File: config.mk
export PLATFORM = asap7
export DESIGN_NAME = tree_rr_arbiter
export DESIGN_NICKNAME = d
export VERILOG_FILES = /design/src/rtl/tree_rr_arbiter.sv
export SDC_FILE = /design/constraint.sdc
export NUM_CORES = 1
export LEC_CHECK = 0
export ABC_AREA = 1
export BUFFER_PORTS_ARGS = -buffer_cell BUFx2_ASAP7_75t_R
export CELL_PAD_IN_SITES_DETAIL_PLACEMENT = 2
export CELL_PAD_IN_SITES_GLOBAL_PLACEMENT = 2
export CORE_ASPECT_RATIO = 2
export CORE_MARGIN = 1
export CORE_UTILIZATION = 25
export CORNER = TC
export CTS_BUF_LIST = BUFx16f_ASAP7_75t_R
export DETAILED_ROUTE_END_ITERATION = 10
export PLACE_DENSITY = 0.8
export SETUP_SLACK_MARGIN = 2.0
export SLEW_MARGIN = 20
export SYNTH_ARGS = -nofsm -noshare
export SYNTH_HDL_FRONTEND = slang
export SYNTH_SLANG_ARGS = --single-unit
File: constraint.sdc
# times in ps, capacitances in fF
create_clock -name clk_i -period 440 [get_ports clk_i]
set_clock_uncertainty 20 [all_clocks]
set_input_delay 66 -clock clk_i [delete_from_list [all_inputs] [get_ports clk_i]]
set_output_delay 66 -clock clk_i [all_outputs]
set_load 10 [all_outputs]
File: src/rtl/tree_rr_arbiter.sv
// Round-robin arbiter built as a binary decision tree.
// Each tree node carries two candidates: the first requester at or above the
// round-robin pointer ("masked") and the first requester overall ("any").
// The root prefers the masked candidate. This yields a rotating scan starting
// at rr_q. An optional lock holds a stalled decision until its handshake.
module tree_rr_arbiter #(
    parameter int unsigned NumIn     = 5,
    parameter int unsigned DataWidth = 32,
    parameter int unsigned LockIn    = 1,
    localparam int unsigned IdxWidth = (NumIn > 1) ? $clog2(NumIn) : 1
) (
    input  logic                                clk_i,
    input  logic                                rst_ni,
    input  logic                                flush_i,
    input  logic [NumIn-1:0]                    req_i,
    output logic [NumIn-1:0]                    gnt_o,
    input  logic [NumIn-1:0][DataWidth-1:0]     data_i,
    output logic                                req_o,
    input  logic                                gnt_i,
    output logic [DataWidth-1:0]                data_o,
    output logic [IdxWidth-1:0]                 idx_o
);

    if (NumIn == 1) begin : gen_passthrough
        // A single requester needs no arbitration and holds no state.
        assign req_o  = req_i[0];
        assign gnt_o  = gnt_i;
        assign data_o = req_i[0] ? data_i[0] : '0;
        assign idx_o  = '0;
    end else begin : gen_tree
        localparam int unsigned Depth     = $clog2(NumIn);
        localparam int unsigned NumLeaves = 1 << Depth;
        localparam int unsigned NumNodes  = 2 * NumLeaves - 1;

        // Heap-ordered tree: node n has children 2n+1 and 2n+2, root is 0.
        logic [NumNodes-1:0] node_mv;
        logic [NumNodes-1:0] node_av;
        logic [IdxWidth-1:0] node_midx [NumNodes];
        logic [IdxWidth-1:0] node_aidx [NumNodes];

        logic [IdxWidth-1:0] rr_reg, rr_next;
        logic                lock_reg, lock_next;
        logic [IdxWidth-1:0] lock_idx_reg, lock_idx_next;

        logic                lock_hit;
        logic [IdxWidth-1:0] win_idx;
        logic                handshake;

        for (genvar gi = 0; gi <= Depth; gi++) begin : gen_level
            for (genvar gj = 0; gj < (1 << gi); gj++) begin : gen_node
                localparam int unsigned Node = (1 << gi) - 1 + gj;
                if (gi == Depth) begin : gen_leaf
                    if (gj < NumIn) begin : gen_live
                        localparam logic [IdxWidth-1:0] LeafIdx = IdxWidth'(gj);
                        assign node_av[Node]   = req_i[gj];
                        assign node_mv[Node]   = req_i[gj] & (LeafIdx >= rr_reg);
                        assign node_midx[Node] = LeafIdx;
                        assign node_aidx[Node] = LeafIdx;
                    end else begin : gen_pad
                        // Leaves past the last requester never request.
                        assign node_av[Node]   = 1'b0;
                        assign node_mv[Node]   = 1'b0;
                        assign node_midx[Node] = '0;
                        assign node_aidx[Node] = '0;
                    end
                end else begin : gen_inner
                    localparam int unsigned Left  = 2 * Node + 1;
                    localparam int unsigned Right = 2 * Node + 2;
                    // Lower index wins within each candidate class.
                    assign node_mv[Node]   = node_mv[Left] | node_mv[Right];
                    assign node_av[Node]   = node_av[Left] | node_av[Right];
                    assign node_midx[Node] = node_mv[Left] ? node_midx[Left] : node_midx[Right];
                    assign node_aidx[Node] = node_av[Left] ? node_aidx[Left] : node_aidx[Right];
                end
            end
        end

        // A lock only holds while its requester is still asking; otherwise
        // the tree result takes over immediately.
        assign lock_hit  = (LockIn != 0) && lock_reg && req_i[lock_idx_reg];
        assign win_idx   = lock_hit ? lock_idx_reg
                         : (node_mv[0] ? node_midx[0] : node_aidx[0]);
        assign req_o     = node_av[0];
        assign handshake = req_o & gnt_i;

        // Output steering: grant, payload and index of the winner.
        always_comb begin
            gnt_o  = '0;
            data_o = '0;
            idx_o  = '0;
            if (req_o) begin
                idx_o = win_idx;
                for (int i = 0; i < NumIn; i++) begin
                    if (win_idx == IdxWidth'(i)) begin
                        data_o   = data_i[i];
                        gnt_o[i] = gnt_i;
                    end
                end
            end
        end

        // Next pointer and lock; flush overrides any handshake update.
        always_comb begin
            rr_next       = rr_reg;
            lock_next     = 1'b0;
            lock_idx_next = lock_idx_reg;
            if (handshake) begin
                rr_next = (win_idx == IdxWidth'(NumIn - 1)) ? '0
                                                            : win_idx + IdxWidth'(1);
            end else if ((LockIn != 0) && req_o) begin
                lock_next     = 1'b1;
                lock_idx_next = win_idx;
            end
            if (flush_i) begin
                rr_next       = '0;
                lock_next     = 1'b0;
                lock_idx_next = '0;
            end
        end

        // State register with asynchronous active-low reset.
        always_ff @(posedge clk_i or negedge rst_ni) begin
            if (!rst_ni) begin
                rr_reg       <= '0;
                lock_reg     <= 1'b0;
                lock_idx_reg <= '0;
            end else begin
                rr_reg       <= rr_next;
                lock_reg     <= lock_next;
                lock_idx_reg <= lock_idx_next;
            end
        end

`ifndef SYNTHESIS
        // A locked requester must keep requesting until it is served.
        if (LockIn != 0) begin : gen_lock_check
            locked_req_held : assert property (
                @(posedge clk_i) disable iff (!rst_ni)
                lock_reg |-> req_i[lock_idx_reg]
            );
        end
`endif
    end

endmodule

File: asap7_excerpts/config.mk
# From asap7/config.mk (excerpt)
# A value set with ?= is a default, which the design's own settings replace.
export DONT_USE_CELLS          = *x1p*_ASAP7* *xp*_ASAP7*
export DONT_USE_CELLS          += SDF* ICG*
export PLACE_DENSITY ?= 0.60
export MIN_ROUTING_LAYER       ?= M2
export MIN_CLK_ROUTING_LAYER   ?= M4
export MAX_ROUTING_LAYER       ?= M7
File: asap7_excerpts/tech.lef
# From asap7/lef/asap7_tech_1x_201209.lef (excerpt)
LAYER M2
  TYPE ROUTING ;
  DIRECTION HORIZONTAL ;
  WIDTH 0.018 ;
  PITCH 0.045 0.036 ;
END M2
LAYER M3
  TYPE ROUTING ;
  DIRECTION VERTICAL ;
  PITCH 0.036 ;
  WIDTH 0.018 ;
END M3
LAYER M4
  TYPE ROUTING ;
  DIRECTION HORIZONTAL ;
  PITCH 0.048 ;
  WIDTH 0.024 ;
END M4
LAYER M5
  TYPE ROUTING ;
  DIRECTION VERTICAL ;
  PITCH 0.048 ;
  WIDTH 0.024 ;
END M5
LAYER M6
  TYPE ROUTING ;
  DIRECTION HORIZONTAL ;
  PITCH 0.064 ;
  WIDTH 0.032 ;
END M6
LAYER M7
  TYPE ROUTING ;
  DIRECTION VERTICAL ;
  PITCH 0.064 ;
  WIDTH 0.032 ;
  TYPE ROUTING ;
  DIRECTION VERTICAL ;
END M7
# From asap7/lef/asap7sc7p5t_28_R_1x_220121a.lef (excerpt)
SITE asap7sc7p5t
  CLASS CORE ;
  SIZE 0.054 BY 0.270 ;
END asap7sc7p5t
File: asap7_excerpts/setRC.tcl
# From asap7/setRC.tcl (excerpt)
# Resistance in kohm and capacitance in fF, per um of wire. Final timing uses extracted values instead.
set_layer_rc -layer M2 -resistance 4.62311E-02 -capacitance 1.84542E-01
set_layer_rc -layer M3 -resistance 3.63251E-02 -capacitance 1.53955E-01
set_layer_rc -layer M4 -resistance 2.03083E-02 -capacitance 1.89434E-01
set_layer_rc -layer M5 -resistance 1.93005E-02 -capacitance 1.71593E-01
set_layer_rc -layer M6 -resistance 1.18619E-02 -capacitance 1.76146E-01
set_layer_rc -layer M7 -resistance 1.25311E-02 -capacitance 1.47030E-01
set_wire_rc -signal -resistance 3.23151E-02 -capacitance 1.73323E-01
set_wire_rc -clock -resistance 5.13971E-02 -capacitance 1.44549E-01
File: asap7_excerpts/cells.lib
/* An excerpt, not the whole library; the values are those that the flow read. It holds, for a
   selection of cell families, the type with the most total area after synthesis of the first run.
   Some cells of the worst setup path after synthesis of the first run are included. Some of that
   path's arcs have their delay table, with only the index points near the path's slews and loads.
   Of an arc's conditions, only those that set its delay on the path are kept. The other tables are
   samples, cut to their first index points. All files have the units and conditions of the first.
   Other cells, attributes and tables are omitted. */
/* asap7/lib/NLDM/asap7sc7p5t_AO_RVT_TT_nldm_211120.lib.gz */
library (asap7sc7p5t_AO_RVT_TT_nldm_211120) {
  delay_model : table_lookup;
  capacitive_load_unit (1,ff);
  leakage_power_unit : "1pW";
  time_unit : "1ps";
  voltage_unit : "1V";
  input_threshold_pct_fall : 50;
  input_threshold_pct_rise : 50;
  nom_temperature : 25;
  nom_voltage : 0.7;
  output_threshold_pct_fall : 50;
  output_threshold_pct_rise : 50;
  slew_lower_threshold_pct_fall : 10;
  slew_lower_threshold_pct_rise : 10;
  slew_upper_threshold_pct_fall : 90;
  slew_upper_threshold_pct_rise : 90;
  operating_conditions (PVT_0P7V_25C) {
    process : 1;
    temperature : 25;
    voltage : 0.7;
  }
  lu_table_template (delay_template_7x7_x1) {
    variable_1 : input_net_transition;
    variable_2 : total_output_net_capacitance;
  }
  cell (AOI21x1_ASAP7_75t_R) {
    area : 0.11664;
    leakage_power () {
      value : 126.959;
    }
    pin (Y) {
      direction : output;
      function : "(!A1 * !B) + (!A2 * !B)";
      timing () {
        related_pin : "A2";
        timing_sense : negative_unate;
        timing_type : combinational;
        cell_rise (delay_template_7x7_x1) {
          index_1 ("10, 20, 40");
          index_2 ("2.88, 5.76, 11.52");
          values ( \
            "20.0967, 31.2791, 53.5571", \
            "22.8172, 33.9947, 56.2696", \
            "27.8388, 39.3208, 61.6117" \
          );
        }
      }
    }
    pin (A1) {
      direction : input;
      capacitance : 1.11252;
    }
    pin (A2) {
      direction : input;
      capacitance : 0.963289;
    }
    pin (B) {
      direction : input;
      capacitance : 1.13437;
    }
  }
}
/* asap7/lib/NLDM/asap7sc7p5t_INVBUF_RVT_TT_nldm_220122.lib.gz */
library (asap7sc7p5t_INVBUF_RVT_TT_nldm_211120) {
  lu_table_template (delay_template_7x7_x1) {
    variable_1 : input_net_transition;
    variable_2 : total_output_net_capacitance;
  }
  cell (INVx2_ASAP7_75t_R) {
    area : 0.05832;
    pin (Y) {
      direction : output;
      function : "!A";
      timing () {
        related_pin : "A";
        timing_sense : negative_unate;
        timing_type : combinational;
        cell_rise (delay_template_7x7_x1) {
          index_1 ("40, 80, 160");
          index_2 ("1.44, 2.88");
          values ( \
            "14.8689, 20.0835", \
            "20.0249, 27.2426", \
            "27.0267, 36.9854" \
          );
        }
      }
    }
    pin (A) {
      direction : input;
      capacitance : 1.19281;
    }
  }
}
/* asap7/lib/NLDM/asap7sc7p5t_OA_RVT_TT_nldm_211120.lib.gz */
library (asap7sc7p5t_OA_RVT_TT_nldm_211120) {
  lu_table_template (delay_template_7x7_x1) {
    variable_1 : input_net_transition;
    variable_2 : total_output_net_capacitance;
  }
  cell (OAI21x1_ASAP7_75t_R) {
    area : 0.11664;
    leakage_power () {
      value : 140.085;
    }
    pin (Y) {
      direction : output;
      function : "(!A1 * !A2) + (!B)";
      timing () {
        related_pin : "B";
        timing_sense : negative_unate;
        timing_type : combinational;
        when : "(!A1 * A2)";
        cell_fall (delay_template_7x7_x1) {
          index_1 ("10, 20, 40");
          index_2 ("0.72, 1.44");
          values ( \
            "9.81541, 11.8825", \
            "12.418, 15.0063", \
            "15.9785, 19.4435" \
          );
        }
      }
    }
    pin (A1) {
      direction : input;
      capacitance : 1.1124;
    }
    pin (A2) {
      direction : input;
      capacitance : 0.952497;
    }
    pin (B) {
      direction : input;
      capacitance : 1.25069;
    }
  }
}
/* asap7/lib/NLDM/asap7sc7p5t_SEQ_RVT_TT_nldm_220123.lib */
library (asap7sc7p5t_SEQ_RVT_TT_nldm_220123) {
  lu_table_template (delay_template_7x7) {
    variable_1 : input_net_transition;
    variable_2 : total_output_net_capacitance;
  }
  cell (DFFASRHQNx1_ASAP7_75t_R) {
    area : 0.37908;
    pin (QN) {
      direction : output;
      function : "IQN";
      timing () {
        related_pin : "CLK";
        timing_sense : non_unate;
        timing_type : rising_edge;
        cell_fall (delay_template_7x7) {
          index_1 ("5, 10, 20");
          index_2 ("2.88, 5.76");
          values ( \
            "67.2161, 80.6453", \
            "68.9454, 82.3745", \
            "72.3062, 85.7377" \
          );
        }
      }
    }
    pin (CLK) {
      direction : input;
      capacitance : 0.462899;
    }
    pin (D) {
      direction : input;
      capacitance : 0.561679;
    }
    pin (RESETN) {
      direction : input;
      capacitance : 0.73979;
    }
    pin (SETN) {
      direction : input;
      capacitance : 1.07945;
    }
    ff (IQN,IQNN) {
      clear : "!SETN";
      clocked_on : "CLK";
      next_state : "!D";
      preset : "!RESETN";
    }
  }
}
/* asap7/lib/NLDM/asap7sc7p5t_SIMPLE_RVT_TT_nldm_211120.lib.gz */
library (asap7sc7p5t_SIMPLE_RVT_TT_nldm_211120) {
  lu_table_template (delay_template_7x7_x1) {
    variable_1 : input_net_transition;
    variable_2 : total_output_net_capacitance;
  }
  power_lut_template (power_template_7x7_x1) {
    variable_1 : input_transition_time;
    variable_2 : total_output_net_capacitance;
  }
  cell (NAND2x1_ASAP7_75t_R) {
    area : 0.08748;
    leakage_power () {
      value : 91.2355;
    }
    pin (Y) {
      direction : output;
      function : "(!A) + (!B)";
      timing () {
        related_pin : "B";
        timing_sense : negative_unate;
        timing_type : combinational;
        cell_fall (delay_template_7x7_x1) {
          index_1 ("20, 40");
          index_2 ("0.72, 1.44, 2.88");
          values ( \
            "10.2158, 13.1088, 17.7457", \
            "12.9037, 16.8992, 23.1671" \
          );
        }
      }
      internal_power () {
        related_pin : "B";
        rise_power (power_template_7x7_x1) {
          index_1 ("5, 10, 20");
          index_2 ("0.72, 1.44");
          values ( \
            "0.193895, 0.201608", \
            "0.186267, 0.19231", \
            "0.178721, 0.183319" \
          );
        }
      }
    }
    pin (A) {
      direction : input;
      capacitance : 0.990183;
    }
    pin (B) {
      direction : input;
      capacitance : 0.990331;
    }
  }
  cell (NOR2x1_ASAP7_75t_R) {
    area : 0.08748;
    leakage_power () {
      value : 82.0628;
    }
    pin (Y) {
      direction : output;
      function : "(!A * !B)";
    }
    pin (A) {
      direction : input;
      capacitance : 1.00136;
    }
    pin (B) {
      direction : input;
      capacitance : 1.01718;
    }
  }
}
# The excerpt's cells in the synthesized netlist of the first run
[synth_cell_usage]
columns = ["cell", "n", "area_um2"]
rows = [
  ["NAND2x1", 121, 10.585],
  ["AOI21x1", 41, 4.782],
  ["OAI21x1", 41, 4.782],
  ["NOR2x1", 51, 4.461],
  ["DFFASRHQNx1", 7, 2.654],
  ["INVx2", 1, 0.058],
  ["other types (16)", 172, 18.283],
  ["all cells", 434, 45.606],
]

# Worst setup path after synthesis of the first run, arc by arc
# No wires, ideal clock.
[synth_path_start]
kind = "reg2out"
launch_clk_at_ps = 0.0
[synth_arcs]
columns = ["cell", "pins", "edge_in_out", "in_slew_ps", "output_load_fF", "cell_delay_ps"]
rows = [
  ["DFFASRHQNx1", "CLK to QN", "rise to fall", 0.0, 4.03, 70.9],
  ["INVx1", "A to Y", "fall to rise", 45.5, 2.68, 28.6],
  ["OAI21x1", "B to Y", "rise to fall", 33.9, 1.01, 16.2],
  ["NOR2x1", "B to Y", "fall to rise", 17.7, 1.11, 13.6],
  ["OAI21x1", "A1 to Y", "rise to fall", 16.6, 7.92, 31.2],
  ["INVx2", "A to Y", "fall to rise", 54.6, 1.98, 19.0],
  ["NAND2x1", "B to Y", "rise to fall", 21.7, 1.85, 14.8],
  ["NAND2x2", "A to Y", "fall to rise", 17.9, 3.72, 19.6],
  ["BUFx2", "A to Y", "rise to rise", 24.4, 20.58, 62.3],
  ["NAND3x1", "B to Y", "rise to fall", 93.3, 0.99, 19.3],
  ["NAND2x1", "B to Y", "fall to rise", 22.4, 1.02, 15.3],
  ["NOR2x1", "B to Y", "rise to fall", 17.1, 0.96, 11.9],
  ["AOI21x1", "A2 to Y", "fall to rise", 15.6, 10.00, 49.2],
]
[synth_path_end]
arrival_time_ps = 371.8
t_required_ps = 354.0
slack_ps = -17.8

==> results of run 1 <==
## cells in the mapped netlist
cell type	number
INVx2	1
NAND3x1	65
BUFx6f	8
AO32x1	2
OAI21x1	41
AND3x1	5
DFFASRHQNx1	7
INVx1	50
NAND2x1	121
BUFx3	6
NAND2x2	1
AND2x2	5
BUFx2	15
AND2x4	1
TIEHIx1	1
NOR2x1	51
AO21x1	2
AOI21x1	41
AO22x1	4
BUFx4f	4
OA21x2	2
INVx3	1
## power by group
part,switching (uW),internal [uW]
clock network,11.7,47.3
logic,353,250
registers,2.24,14.7
total,367,312
## layout make-up
class                      count  area [um^2]  share of cell area, %
inverter                      52        2.391                  3.045
multi-input combinational    341        40.02                  50.97
timing repair buffer         282        28.05                  35.73
tie                            7       0.3062                 0.3900
clock buffer                   3       0.9623                  1.226
tap                          140        4.082                  5.200
sequential                     7        2.654                  3.380
clock inverter                 1      0.04374                0.05571
## worst max-delay path: cells and delay by family, from the launching register on
family	cells	cell delay, ps
buffers and inverters	5	135
and+or+nand+nor	5	68
AOI/OAI and AO/OA	4	70
DFF	1	76
## final timing paths
path | startpoint | end
worst max-delay path | gen_tree.lock_idx_reg[1]$_DFFE_PN0P_ | data_o[16]
worst min-delay path | rst_ni | gen_tree.rr_reg[1]$_DFFE_PN0P_
worst max register to register | gen_tree.lock_idx_reg[1]$_DFFE_PN0P_ | gen_tree.rr_reg[1]$_DFFE_PN0P_
worst min register to register | gen_tree.rr_reg[1]$_DFFE_PN0P_ | gen_tree.rr_reg[1]$_DFFE_PN0P_
max in group asynchronous | rst_ni | gen_tree.rr_reg[2]$_DFFE_PN0P_
min in group clk_i | flush_i | gen_tree.lock_reg$_DFF_PN0_
## metal layers
layer  wire length (um)  vias up  share of wire [%]  GRT usage, %
M1                    -     1884                  -             -
M2                  513     2448                 26         14.26
M3                 1115      259                 56         22.74
M4                  119      177                5.9         2.703
M5                  259        4                 13         7.478
M6                    0        4                  0             0
M7                    0        -                  0             0
## metrics by stage
stage          hold slack, ps  worst slack, ps  cell area, um^2  util, %  total power [uW]
6_report                8.891           -42.45            78.51    43.71             679.0
3_3_place_gp            44.82           -32.53            68.66    38.22             493.3
3_5_place_dp            44.98           -40.06            68.66    38.22             499.2
4_1_cts                 8.601           -39.03            75.01    41.76             643.2
2_1_floorplan           24.84           -7.388            47.47        -             380.8
5_1_grt                 9.501           -54.78            78.51    43.71             700.5
## cell families (layout without fill, tap and decap cells)
group           count (synthesis)  in the layout  synth area share [%]
buf+inv                        85            338                 12.21
flops                           7              7                 5.818
simple gates                  249            249                 58.41
other cells                     1              7               0.09591
compound gates                 92             92                 23.47
## timing repair
item / 4_1_cts / 5_1_grt
setup endpoints to repair: 38 / 38
setup buffers: 11 / 7
pin swaps: 11 / 37
gates resized for setup: 134 / 41
cloned: 3 / 2
==> results.cfg, run 1 <==
[outcome]
status = complete, but fails checks
violations = negative setup slack

[global_route]
grt_use_total_pct = 9.780
grt_max_degree = 26
grt_pass1_wl_mm = 2.953
grt.overflow.total = 0
grt_pass1_vias = 5349

[clock_network]
clkSlewWorstSetupHoldPaths_ps = 7
cts_tree = built
root_buffer = BUFx16f
postCtsHoldBufs = 0
worstSkewPairLatency_ps = 34
clock_sinks = 7
clk_path_buf_depth = 2
numCtsBuffers = 3
cts-htree-levels = 1

[yosys]
ys_seq_area_share_pct = 5.818
synth_top_area_share_pct = 23.21
post-synth-top-area-cell = NAND2x1
synth_cell_types = 22
syn_area_per_cell_um2 = 0.1051
synth_area_leaders = NAND2x1 23%, NAND3x1 23%, AOI21x1 10%, OAI21x1 10%, NOR2x1 9.8%
ys_ff_latch = 7
netlist_area_um2 = 45.61
syn_inst = 434
synth_warnings = 1

[min_path]
hold_path_class = input pin to asynchronous set/reset pin

[final_layout]
final_cell_mix = 172 x BUFx2, 105 x NAND2x1, 59 x BUFx6f
fillCellCount = 1241
layout_commonest_cell = BUFx2
syn2layout_area_growth_pct = 72.16
nets = 863
fin_cells = 833
diodes = 0
drive_above_1_share_pct = 47.47

[detailed_routing]
num_vias = 4776
drtPass1Iterations = 3
drc = 0
detail_route.wl_per_cell_um = 2.409
ant_nets = 0
drtIter0Drc = 46
via_per_inst = 5.733
wl_mm = 2.007

[critical_path]
reg2reg_depth = 13
slowest_delay_ps = 76
crit_path_max_fanout = 8
cp-start-kind = flip-flop
cp_data_required_time_ps = 354
path_common_cell = BUFx6f
critPathKind = flip-flop to output port
cp.arrival_ps = 396
worstPathCellList = INVx2 -> OAI21x1 -> NOR2x1 -> OAI21x1 -> BUFx6f -> NOR2x2 -> AOI21x1 -> BUFx6f -> BUFx24 -> NAND3x2 -> NAND2x1 -> NOR2x1 -> AOI21x1 -> BUFx6f
endpoint_kind = output port
reg2reg_slack_ps = 73
crit_slowest_cell = DFFASRHQNx1

[place]
routabilityCongestion = 0.5635
io_buffers = 209
dp_cells = 806
dp_hpwl_mm = 1.706

[timing]
max_slew.worst_pin.slew_ps = 82.23
layout_min_cycle_time_ps = 482.4
finalHoldViolations = 0
setup_viol = 36
min_period_over_period_pct = 109.6
slew_headroom_pct = 74.30
setup_slack_ps = -42.45
max_freq_ghz = 2.073
tns_ps = -1220
rsz0062_at_grt = true
drv_slew = 0

[power]
power_density_mw_per_mm2 = 8648
peakVddDrop_mv = 3.236
p_leak_uw = 0.07199

[die]
rows = 70
io_pins = 210
die_w_um = 11.55
coreArea_um2 = 179.6
die_area_um2 = 243.7
die_h_um = 21.10
start_util_pct = 25.39

[job]
cap_viol_max_count = 0
Power figures use the tool's default switching activity.
==> run 2: changes to the inputs <==
--- a/config.mk
+++ b/config.mk
@@ -13,8 +13,9 @@
 export CORE_MARGIN = 1
 export CORE_UTILIZATION = 25
 export CORNER = TC
-export CTS_BUF_LIST = BUFx16f_ASAP7_75t_R
+export CTS_BUF_LIST = BUFx4_ASAP7_75t_R BUFx8_ASAP7_75t_R
 export DETAILED_ROUTE_END_ITERATION = 10
+export GPL_TIMING_DRIVEN = 0
 export PLACE_DENSITY = 0.8
 export SETUP_SLACK_MARGIN = 2.0
 export SLEW_MARGIN = 20
==> run 2 against run 1 <==
  * The flow still finishes with violations (negative setup slack)
  * Cell area decreased by 0.59%
  * Largest cell class unchanged
  * Register-to-register slack got worse by 36 ps
  * Total power fell by 6.0%
  * Critical path depth stayed put
  * First-iteration DRC count up 8.7%
  * Count of clock-buffer cells in the layout is 1 higher
  * Die area stayed put
==> results.cfg, run 2 (synthesis results as in run 1) <==
[critical_path]
worstPathCellList = BUFx3 -> AND2x4 -> OAI21x1 -> NAND2x1 -> NAND2x1 -> NAND2x1 -> AOI21x1 -> BUFx3 -> NOR2x2 -> AND2x4 -> BUFx12f -> NAND2x2 -> AOI21x1 -> BUFx6f
crit_slowest_cell = DFFASRHQNx1
cp_num_buf_inv = 4
slowest_delay_ps = 74
path_common_cell = NAND2x1
crit_family = simple AND/OR/NAND/NOR gates
critPathKind = flip-flop to output port
cp-start-kind = flip-flop
cp.arrival_ps = 414
endpoint_kind = output port
crit_path_max_fanout = 10
cp_data_required_time_ps = 354

[global_route]
grt_max_degree = 11
grt.overflow.total = 0
grt_use_total_pct = 9.709
grt_pass1_vias = 5401
grt_pass1_wl_mm = 2.934

[place]
routabilityCongestion = 0.5494
dp_hpwl_mm = 1.645
pre_cts_slack_ps = -53.86
io_buffers = 206
dpl_cell_area_um2 = 66.57

[power]
p_sw_uw = 361.5
pwr-share-seq_pct = 2.6
p_leak_uw = 0.07211
peakVddDrop_mv = 2.354
p_comb_share_pct = 93.7
p_int_uw = 276.8
switching_share_pct = 56.63
power.share.clock_pct = 3.7
power_density_mw_per_mm2 = 8179

[timing]
drv_slew = 0
min_period_over_period_pct = 113.7
max_freq_ghz = 2.000
setup_viol = 37
rsz0062_at_grt = true
finalHoldViolations = 0
whs_ps = 10.73
layout_min_cycle_time_ps = 500.1
max_slew.worst_pin.slew_ps = 77.44
setup_slack_ps = -60.12
slew_headroom_pct = 75.80

[job]
cap_viol_max_count = 0

[detailed_routing]
num_vias = 4822
drc = 0
drtPass1Iterations = 2
drtIter0Drc = 50
ant_nets = 0
wl_mm = 1.988
detail_route.wl_per_cell_um = 2.364
via_per_inst = 5.734

[outcome]
status = complete, but fails checks
violations = negative setup slack

[clock_network]
clk_path_buf_depth = 2
clkSlewWorstSetupHoldPaths_ps = 13
root_buffer = BUFx4
cts_tree = built
numCtsBuffers = 3
cts-htree-levels = 1
clock_sinks = 7
worstSkewPairLatency_ps = 46

[min_path]
hold_path_class = input pin to asynchronous set/reset pin

[die]
start_util_pct = 25.39
rows = 70
die_area_um2 = 243.7
die_h_um = 21.10
coreArea_um2 = 179.6
io_pins = 210
die_w_um = 11.55

[final_layout]
layout_commonest_cell = BUFx2
nets = 871
drive_above_1_share_pct = 48.50
final_area_um2 = 78.05
syn2layout_area_growth_pct = 71.13
diodes = 0
final_cell_mix = 173 x BUFx2, 102 x NAND2x1, 61 x BUFx6f
-- run 2: worst paths after layout --
check	from	end	slack (ps)	cells past startpoint
max	gen_tree.rr_reg[1]$_DFFE_PN0P_	data_o[22]	-60	14
min	rst_ni	gen_tree.rr_reg[2]$_DFFE_PN0P_	11	2
max reg2reg	gen_tree.lock_idx_reg[0]$_DFFE_PN0P_	gen_tree.rr_reg[1]$_DFFE_PN0P_	37	18
min reg2reg	gen_tree.rr_reg[1]$_DFFE_PN0P_	gen_tree.rr_reg[1]$_DFFE_PN0P_	70	2
max in group asynchronous	rst_ni	gen_tree.lock_idx_reg[2]$_DFFE_PN0P_	377	2
min in group clk_i	flush_i	gen_tree.lock_idx_reg[1]$_DFFE_PN0P_	48	4
-- run 2: power by group through the flow --
stage	registers [uW]	clock network (uW)	logic (uW)
global route	16.4	24.2	618
global placement	17.3	0	461
CTS	16.4	23.3	566
floorplan	16.9	0	364
finish	16.3	23.7	598
detailed placement	17.5	0	466
-- run 2: worst register-to-register path: cells and delay by family, from the launching register on --
family,cells,stage delay [ps]
simple gates,6,76
compound gates,2,40
buf+inv,10,189
flops,1,61
-- run 2: metal layers --
metal / wire length [um] / part of all wire, % / vias up / track usage, %
M1: - / - / 1906 / -
M7: 0 / 0 / - / 0
M4: 113 / 5.7 / 178 / 2.491
M2: 510 / 26 / 2447 / 14.15
M3: 1072 / 54 / 269 / 22.33
M6: 0 / 0 / 10 / 0
M5: 290 / 15 / 12 / 7.950
-- run 2: timing repair --
action / 4_1_cts / 5_1_grt
hold endpoints to repair: 7 / 0
resized for setup: 156 / 36
pin swaps: 17 / 19
setup buffers: 30 / 18
setup endpoints to repair: 40 / 40
hold buffers: 1 / 0
gates cloned: 2 / 0
-- run 2: final cells by class --
class | instances | area (um^2)
fill | 1215 | 101.6
multi-input combinational | 341 | 39.66
timing repair buffer | 257 | 23.50
buffer | 33 | 5.001
tap | 140 | 4.082
sequential | 7 | 2.654
inverter | 52 | 2.435
clock buffer | 4 | 0.4082
tie | 7 | 0.3062
-- run 2: per-stage QoR --
| stage | std cells | total power (uW) | utilization, % | setup TNS (ps) |
|---|---|---|---|---|
| after floorplan | 440 | 380.8 | - | -142.1 |
| after global placement | 786 | 478.6 | 37.06 | -1494 |
| after detailed placement | 786 | 483.5 | 37.06 | -1623 |
| after CTS | 823 | 606.0 | 41.41 | -1622 |
| after global routing | 841 | 659.1 | 43.45 | -2406 |
| final | 841 | 638.4 | 43.45 | -1913 |
==> run 3: changes to the inputs <==
--- a/config.mk
+++ b/config.mk
@@ -17,7 +17,7 @@
 export DETAILED_ROUTE_END_ITERATION = 10
 export GPL_TIMING_DRIVEN = 0
 export PLACE_DENSITY = 0.8
-export SETUP_SLACK_MARGIN = 2.0
+export SETUP_SLACK_MARGIN = 10.0
 export SLEW_MARGIN = 20
 export SYNTH_ARGS = -nofsm -noshare
 export SYNTH_HDL_FRONTEND = slang
==> run 3 against run 2 <==
  * The flow still finishes with violations (negative setup slack)
  * Final cell count rose by 0.36%
  * Sequential share of layout area fell by 0.098 points
  * First-iteration DRC count fell by 22%
  * Combinational power rose by 4.3%
  * Sequential power fell by 4%
  * Via count rose by 1.5%
  * Sequential cell count did not move
  * Count of clock-buffer cells in the layout did not move
  * Maximum frequency rose by 1.3%
  * Clock power barely moved
  * Wire length rose by 2.1%
  * Global-route usage barely moved
==> results.cfg, run 3 (synthesis results as in run 1) <==
[outcome]
status = complete, but fails checks
violations = negative setup slack

[clock_network]
clock_sinks = 7
cts_tree = built
worstSkewPairLatency_ps = 46
clkSlewWorstSetupHoldPaths_ps = 13
numCtsBuffers = 3
root_buffer = BUFx4
cts-htree-levels = 1
clk_path_buf_depth = 2

[detailed_routing]
num_vias = 4892
wl_mm = 2.030
drtIter0Drc = 39
drt-m2-wl_um = 533
via_per_inst = 5.796
m4WireLength_um = 106
drc = 0
route.m3.wl_mm = 1.083
ant_nets = 0
detail_route.wl_per_cell_um = 2.405
drtPass1Iterations = 5

[die]
coreArea_um2 = 179.6
rows = 70
die_w_um = 11.55
die_area_um2 = 243.7
die_h_um = 21.10
start_util_pct = 25.39
io_pins = 210

[final_layout]
final_cell_mix = 172 x BUFx2, 110 x NAND2x1, 61 x BUFx6f
syn2layout_area_growth_pct = 76.22
layout_commonest_cell = BUFx2
nets = 874
fillCellCount = 1238
postLayoutCoreUtil_pct = 44.74
drive_above_1_share_pct = 47.73
diodes = 0

[timing]
drv_slew = 0
slew_headroom_pct = 77.97
finalHoldViolations = 0
setup_viol = 36
max_freq_ghz = 2.026
max_slew.worst_pin.slew_ps = 70.51
min_period_over_period_pct = 112.2
rsz0062_at_grt = true
layout_min_cycle_time_ps = 493.5
tns_ps = -1783
setup_slack_ps = -53.54

[critical_path]
endpoint_kind = output port
cp-start-kind = flip-flop
critPathKind = flip-flop to output port
crit_path_max_fanout = 7
cp_data_required_time_ps = 354
cp.arrival_ps = 408

[power]
power_density_mw_per_mm2 = 8254
p_leak_uw = 0.07705
total_power_uw = 663.3
peakVddDrop_mv = 2.053

[place]
dp_hpwl_mm = 1.634
pre_cts_slack_ps = -57.82
io_buffers = 206
routabilityCongestion = 0.5444

[min_path]
hold_path_class = input pin to asynchronous set/reset pin

[global_route]
grt.overflow.total = 0
grt_use_total_pct = 9.710
grt_pass1_vias = 5473
grt_max_degree = 11
grt_pass1_wl_mm = 2.941

[job]
cap_viol_max_count = 0
## run 3: cell count changes in the layout (fill, tap and decap cells not counted), moves of 4 or more
cell	before	now
BUFx3	39	27
NAND2x2	20	13
BUFx4f	6	10
NAND2x1	102	110
BUFx12f	11	22
## run 3: worst max-delay path, stage by stage, from the launching register on
cell         delay [ps]
DFFASRHQNx1          61
BUFx6f               27
INVx5                 9
NOR2x1               11
OAI21x1              16
OAI21x1              20
BUFx3                26
INVx3                10
NAND2x1              15
NAND2x2              22
BUFx6f               24
AND2x6               36
BUFx12f              24
NAND2x1              11
AOI21x1              15
BUFx6f               27
## run 3: worst paths after layout
check                                                startpoint                                   end  slack [ps]  cells past startpoint
max                        gen_tree.lock_idx_reg[0]$_DFFE_PN0P_                            data_o[11]         -54                     15
min                                                      rst_ni  gen_tree.lock_idx_reg[2]$_DFFE_PN0P_          13                      2
max reg2reg                gen_tree.lock_idx_reg[0]$_DFFE_PN0P_        gen_tree.rr_reg[1]$_DFFE_PN0P_          46                     16
min reg2reg                gen_tree.lock_idx_reg[1]$_DFFE_PN0P_  gen_tree.lock_idx_reg[1]$_DFFE_PN0P_          63                      2
max in group asynchronous                                rst_ni  gen_tree.lock_idx_reg[0]$_DFFE_PN0P_         375                      2
min in group clk_i                                      flush_i  gen_tree.lock_idx_reg[1]$_DFFE_PN0P_          47                      4
## run 3: metrics by stage
step / std cells / hold slack (ps) / instance area [um^2]
after global placement: 786 / 44.61 / 66.70
after global routing: 844 / 12.26 / 80.37
after floorplan: 440 / 24.84 / 47.60
after CTS: 827 / 11.39 / 76.40
final: 844 / 13.03 / 80.37
after detailed placement: 786 / 44.58 / 66.70
## run 3: cell type report
class                           count  area [um^2]  share of cell area (%)
Multi-Input combinational cell    342        39.79                   49.51
Timing Repair Buffer              259        25.33                   31.51
Buffer                             33        5.409                   6.731
Tap cell                          140        4.082                   5.080
Sequential cell                     7        2.654                   3.302
Inverter                           52        2.391                   2.975
Clock buffer                        4       0.4082                  0.5080
Tie cell                            7       0.3062                  0.3810
## run 3: repair_timing
action,CTS,global route
hold buffers,1,0
pin swaps,19,24
gates cloned,3,7
hold endpoints to repair,7,0
resized for setup,170,46
setup endpoints to repair,40,40
setup buffers,33,10
## run 3: metal layers
metal	GRT usage, %	part of all wire (%)	up-vias
M1	-	-	1911
M2	14.75	26	2504
M3	21.91	53	272
M4	2.084	5.2	191
M5	8.276	15	8
M6	0	0	6
M7	0	0	-
## run 3: power breakdown
part	internal [uW]	switching (uW)
Combinational	265	359
Sequential	14.6	1.07
Clock	16.1	7.25
Total	296	367
